### config.mk
export PLATFORM = ihp-sg13g2
export DESIGN_NAME = branch_predictor
export DESIGN_NICKNAME = d
export VERILOG_FILES = /design/src/rtl/branch_predictor.sv
export SDC_FILE = /design/constraint.sdc
export NUM_CORES = 2
export LEC_CHECK = 0
export BUFFER_PORTS_ARGS = -buffer_cell sg13g2_buf_2
export CORE_ASPECT_RATIO = 2
export CORE_UTILIZATION = 30
export CTS_CLUSTER_DIAMETER = 50
export DETAILED_ROUTE_END_ITERATION = 7
export PLACE_DENSITY = 0.44
export SLEW_MARGIN = 20
export SYNTH_ARGS = -nofsm -noshare
export SYNTH_HDL_FRONTEND = slang
export SYNTH_SLANG_ARGS = --single-unit
### constraint.sdc
create_clock -name clk -period 28.5 [get_ports clk]
set_clock_uncertainty 0.15 [all_clocks]
set_input_delay 4.275 -clock clk [delete_from_list [all_inputs] [get_ports clk]]
set_output_delay 4.275 -clock clk [all_outputs]
set_load 0.03 [all_outputs]
### src/rtl/branch_predictor.sv
// -----------------------------------------------------------------------------
// branch_predictor
//
// Fetch-side branch predictor paired with the EX-stage branch/jump resolver.
// A direct-mapped branch target buffer (BTB) with 2-bit saturating counters
// predicts the next PC during IF. The resolved outcome comes back from EX. It
// updates the table and raises a misprediction flag that the hazard unit uses
// to flush D/E and to steer the PC to RedirectPCE.
//
// Parameters
//   XLEN   address width
//   IDX_W  index bits; the table has 2**IDX_W entries
//
// Ports
//   clk          in   rising-edge clock
//   rst          in   asynchronous, active-high reset (clears the table)
//   PCF          in   fetch PC (word aligned)
//   PredTakenF   out  predict taken for PCF
//   PredTargetF  out  predicted target; valid when PredTakenF=1 (0 on a miss)
//   UpdateE      in   EX holds a resolved branch/jump this cycle
//   IsJumpE      in   EX instruction is unconditional (JAL/JALR)
//   PCE          in   PC of the EX instruction
//   TakenE       in   actual outcome
//   TargetE      in   actual target
//   PredTakenE   in   PredTakenF piped down to EX
//   PredTargetE  in   PredTargetF piped down to EX
//   MispredictE  out  prediction was wrong; flush D and E
//   RedirectPCE  out  corrected next PC
//
// Optional feature (macro BP_STATS_EN)
//   When defined, this block adds the outputs BranchCntE[31:0] and
//   MispredCntE[31:0]. They count resolved updates and mispredictions. Both
//   reset to 0 and wrap.
// -----------------------------------------------------------------------------
module branch_predictor #(
    parameter int XLEN  = 32,
    parameter int IDX_W = 4
) (
    input  logic            clk,
    input  logic            rst,
    input  logic [XLEN-1:0] PCF,
    output logic            PredTakenF,
    output logic [XLEN-1:0] PredTargetF,
    input  logic            UpdateE,
    input  logic            IsJumpE,
    input  logic [XLEN-1:0] PCE,
    input  logic            TakenE,
    input  logic [XLEN-1:0] TargetE,
    input  logic            PredTakenE,
    input  logic [XLEN-1:0] PredTargetE,
    output logic            MispredictE,
`ifdef BP_STATS_EN
    output logic [XLEN-1:0] RedirectPCE,
    output logic [31:0]     BranchCntE,
    output logic [31:0]     MispredCntE
`else
    output logic [XLEN-1:0] RedirectPCE
`endif
);

    localparam int ENTRIES = 2 ** IDX_W;
    localparam int TAG_W   = XLEN - IDX_W - 2;

    // Counter encodings: 00 strongly not-taken ... 11 strongly taken.
    localparam logic [1:0] CTR_WN = 2'b01;
    localparam logic [1:0] CTR_WT = 2'b10;
    localparam logic [1:0] CTR_ST = 2'b11;

    function automatic logic [1:0] satInc(input logic [1:0] c);
        return (c == 2'b11) ? 2'b11 : c + 2'b01;
    endfunction

    function automatic logic [1:0] satDec(input logic [1:0] c);
        return (c == 2'b00) ? 2'b00 : c - 2'b01;
    endfunction

    logic             validQ  [ENTRIES];
    logic [TAG_W-1:0] tagQ    [ENTRIES];
    logic [XLEN-1:0]  targetQ [ENTRIES];
    logic [1:0]       ctrQ    [ENTRIES];

    logic [IDX_W-1:0] idxF, idxE;
    logic [TAG_W-1:0] tagF, tagE;
    logic             hitF, hitE;

    // The instruction-alignment bits never address the table.
    logic unusedAlignBits;
    assign unusedAlignBits = ^{PCF[1:0], PCE[1:0]};

    assign idxF = PCF[IDX_W+1:2];
    assign tagF = PCF[XLEN-1:IDX_W+2];
    assign idxE = PCE[IDX_W+1:2];
    assign tagE = PCE[XLEN-1:IDX_W+2];

    // IF lookup is purely combinational. A write in the same cycle only lands
    // on the next edge, so fetch sees the old entry (no bypass).
    assign hitF        = !rst && validQ[idxF] && (tagQ[idxF] == tagF);
    assign PredTakenF  = hitF && ctrQ[idxF][1];
    assign PredTargetF = hitF ? targetQ[idxF] : '0;

    assign hitE = validQ[idxE] && (tagQ[idxE] == tagE);

    // A wrong target counts only when the branch was actually taken. For a
    // not-taken branch, the predicted target was never used.
    assign MispredictE = UpdateE &&
                         ((PredTakenE != TakenE) || (TakenE && (PredTargetE != TargetE)));
    assign RedirectPCE = TakenE ? TargetE : PCE + XLEN'(4);

    always_ff @(posedge clk or posedge rst) begin
        if (rst) begin
            for (int i = 0; i < ENTRIES; i++) begin
                validQ[i]  <= 1'b0;
                tagQ[i]    <= '0;
                targetQ[i] <= '0;
                ctrQ[i]    <= CTR_WN;
            end
        end else if (UpdateE) begin
            if (hitE) begin
                if (IsJumpE) begin
                    ctrQ[idxE]    <= CTR_ST;
                    targetQ[idxE] <= TargetE;
                end else if (TakenE) begin
                    ctrQ[idxE]    <= satInc(ctrQ[idxE]);
                    targetQ[idxE] <= TargetE;
                end else begin
                    ctrQ[idxE]    <= satDec(ctrQ[idxE]);
                end
            end else if (TakenE) begin
                // On a miss, allocate the entry or replace an aliasing tag. A
                // not-taken miss is not worth an entry.
                validQ[idxE]  <= 1'b1;
                tagQ[idxE]    <= tagE;
                targetQ[idxE] <= TargetE;
                ctrQ[idxE]    <= IsJumpE ? CTR_ST : CTR_WT;
            end
        end
    end

`ifdef BP_STATS_EN
    always_ff @(posedge clk or posedge rst) begin
        if (rst) begin
            BranchCntE  <= '0;
            MispredCntE <= '0;
        end else if (UpdateE) begin
            BranchCntE <= BranchCntE + 32'd1;
            if (MispredictE) begin
                MispredCntE <= MispredCntE + 32'd1;
            end
        end
    end
`endif

endmodule

==> impl_metrics.yaml <==
status:
  status: "complete, no violations"
routing:
  ant_nets: 0
  drcViolationCount: 0
  dr.pass1.iters: 5
  wire_per_inst_um: 63.9
  post_drt_via_cell_ratio: 7.86
  drt_iter0_drc: 1829
  via_count: 32000
  wl_um: 261000
sta:
  hold_ws_ns: 0.145
  slew_headroom_pct: 50.1
  fin_ws_ns: 15.01
  final_max_slew_viol_count: 0
  tns_ns: 0
  finalSetupViolCount: 0
  period_minus_slack_ns: 13.49
  final_hold_viol_count: 0
  rsz0062_at_grt: "no"
  fin_crit_sh_pct: 47.3
  worst_pin_slew_ns: 1.25
  drv_fanout: 0
  fmax_mhz: 74.1
global_route:
  grt_first_pass_wirelength_um: 354000
  overflow: 0
  antenna_found_initial: 10
  grt_pass1_vias: 34600
  grt_use_total_pct: 9.32
  grt_max_degree: 9
floorplan:
  nWellTaps: 0
  rows: 208
  coreArea_um2: 311000
  initial_core_util_pct: 30.2
  ios: 200
  die_x_um: 430
  dieArea_um2: 355000
  die_h_um: 826
placement:
  hpwl_um: 200000
  gp_congestion: 0.507
  place_area_um2: 94300
  dp_worst_setup_slack_ns: 14.68
  io_buffers: 197
clock_network:
  htree_levels: 5
  cts.sinks: 976
  clk_path_buf_depth: 4
  cts_buffers: 175
  postCtsSetupBuffers: 0
  root_buffer: "buf_16"
  cts.clk_slew.worst_paths_ns: 0.02
  ctsHoldBuffers: 0
  ctsResizeCount: 0
  insertion_delay_ns: 0.39
  cts_tree: "done"
power_and_ir_drop:
  p_leak_nw: 13700
  power.total_w: 0.00436
  ir_worst_vdd_mv: 0.462
  p_per_area_nw_per_um2: 42.1
logic_synthesis:
  yosysTopAreaCell: "dfrbpq_1"
  ys_seq_area_share_pct: 51.0
  synth_top_flop_cell: "dfrbpq_1"
  netlist_instances: 3460
  yosys-top-cells-area: "dfrbpq_1 51%, mux2_1 20%, mux4_1 16%"
  synth_seq_cells: 976
  netlist_area_um2: 93800
  ys.warnings.count: 1
  syn_area_per_cell_um2: 27.1
  yosysTopAreaCellShare_pct: 51.0
  syn-num-nets: 3594
  ys_types: 35
finish:
  drive_above_1_share_pct: 10.6
  nets: 4156
  final_cell_mix: "1,034 x mux2_1, 976 x dfrbpq_1, 597 x buf_1"
  nFillCells: 19000
  area_growth_syn_to_layout_pct: 10.5
  stdcell_area_um2: 104000
  layout_commonest_cell: "mux2_1"
critical_path:
  critPathArrivalTime_ns: 9.07
  critical_path_class: "in2out"
  crit_buf_inv: 10
  worstPathCellList: "buf_2, buf_1, buf_1, buf_1, buf_1, buf_1, buf_1, mux4_1, mux4_1, xnor2_1, nand4_1, nor4_1, nand4_1, buf_1, buf_1, nor2b_1, buf_2"
  cp_slowest_cell: "nand4_1"
  worst_setup_path_end_kind: "primary output"
  cp_max_fo: 8
  cp_common_cell: "buf_1"
  required_ns: 24.08
  critical_path.top_delay_family: "buffers and inverters"
  cp_slowest_stage_delay_ns: 0.83
  startpoint_type: "input pin"
job:
  cap_violations: 0
worst_hold_path:
  min_path_type: "reg2reg"
[cells in the mapped netlist, types with 2 or more instances]
cell type / number
buf_8: 135
mux2_1: 1034
a22oi_1: 21
a21o_1: 4
a221oi_1: 5
nand2_1: 87
nor3_2: 2
inv_2: 2
or2_1: 8
nor2_1: 51
nand3_1: 49
nor2_2: 10
and4_1: 12
xor2_1: 42
xnor2_1: 63
a21oi_1: 25
nand2b_1: 47
dfrbpq_1: 976
nor4_2: 2
inv_1: 27
nand4_1: 31
buf_1: 181
buf_2: 63
nor2b_1: 46
nor4_1: 16
o21ai_1: 58
mux4_1: 402
nor3_1: 11
and2_1: 16
buf_4: 27
buf_16: 3
[sequential cells by signal, indices dropped and copies added (netlist names)]
register,count
ctrQ,32
tagQ,416
targetQ,512
validQ,16
[layer usage]
layer / track usage [%] / wire, um / up-vias
Metal1: - / - / 15300
Metal2: 24.2 / 147000 / 16100
Metal3: 13.4 / 105000 / 659
Metal4: 0.598 / 8880 / 12
Metal5: 0 / 139 / -
[through the flow]
stage / utilization, % / std cells
floorplan: - / 3460
global placement: 30.4 / 3845
detailed placement: 30.4 / 3845
CTS: 33.4 / 4077
global route: 33.4 / 4077
finish: 33.4 / 4078
[layout make-up]
class                   instances  area [um^2]  share of cell area, %
inverters                      29          161                  0.156
diodes                          1         5.44                0.00525
flip-flops and latches        976        47800                   46.1
multi-input cells            2046        40200                   38.8
clock buffers                 202         9100                   8.78
clock inverters                30          209                  0.201
repair buffers                794         6120                   5.90
[path summary, 6_finish.rpt]
path | start | end | slack [ns] | cells after the start
worst max-delay path | PCF[4] | PredTargetF[24] | 15.01 | 17
worst min-delay path | validQ[8]$_DFFE_PP0P_ | validQ[8]$_DFFE_PP0P_ | 0.15 | 1
worst max register to register | tagQ[315]$_DFFE_PP0P_ | targetQ[391]$_DFFE_PP0P_ | 23.81 | 13
worst min register to register | validQ[8]$_DFFE_PP0P_ | validQ[8]$_DFFE_PP0P_ | 0.15 | 1
max in group asynchronous | rst | targetQ[252]$_DFFE_PP0P_ | 21.13 | 13
min in group asynchronous | rst | tagQ[344]$_DFFE_PP0P_ | 4.33 | 2
[logic make-up after synthesis]
logic type | Yosys count | synth area share, %
muxes | 1436 | 36.3
xor gates and xnor gates | 105 | 1.62
DFF | 976 | 51.0
AOI/OAI and AO/OA | 113 | 1.18
buffers and inverters | 438 | 6.14
and+or+nand+nor | 392 | 3.76
[power breakdown]
| part | total, W | internal (W) | switching, W |
|---|---|---|---|
| clock | 0.00153 | 0.00103 | 0.000491 |
| combinational | 0.000504 | 0.000295 | 0.000209 |
| sequential | 0.00233 | 0.00220 | 0.000127 |
[worst register-to-register path, stage delays in order (launching register included)]
cell      delay [ns]
dfrbpq_1        0.21
mux4_1          0.25
mux2_1          0.14
xnor2_1         0.42
nand4_1         0.24
nor4_2          0.20
a22oi_1         0.15
nor4_2          0.28
a22oi_1         0.37
nor2_1          0.75
buf_1           0.41
buf_1           0.38
buf_1           0.38
mux2_1          0.24
(Power assumes the default switching activity.)
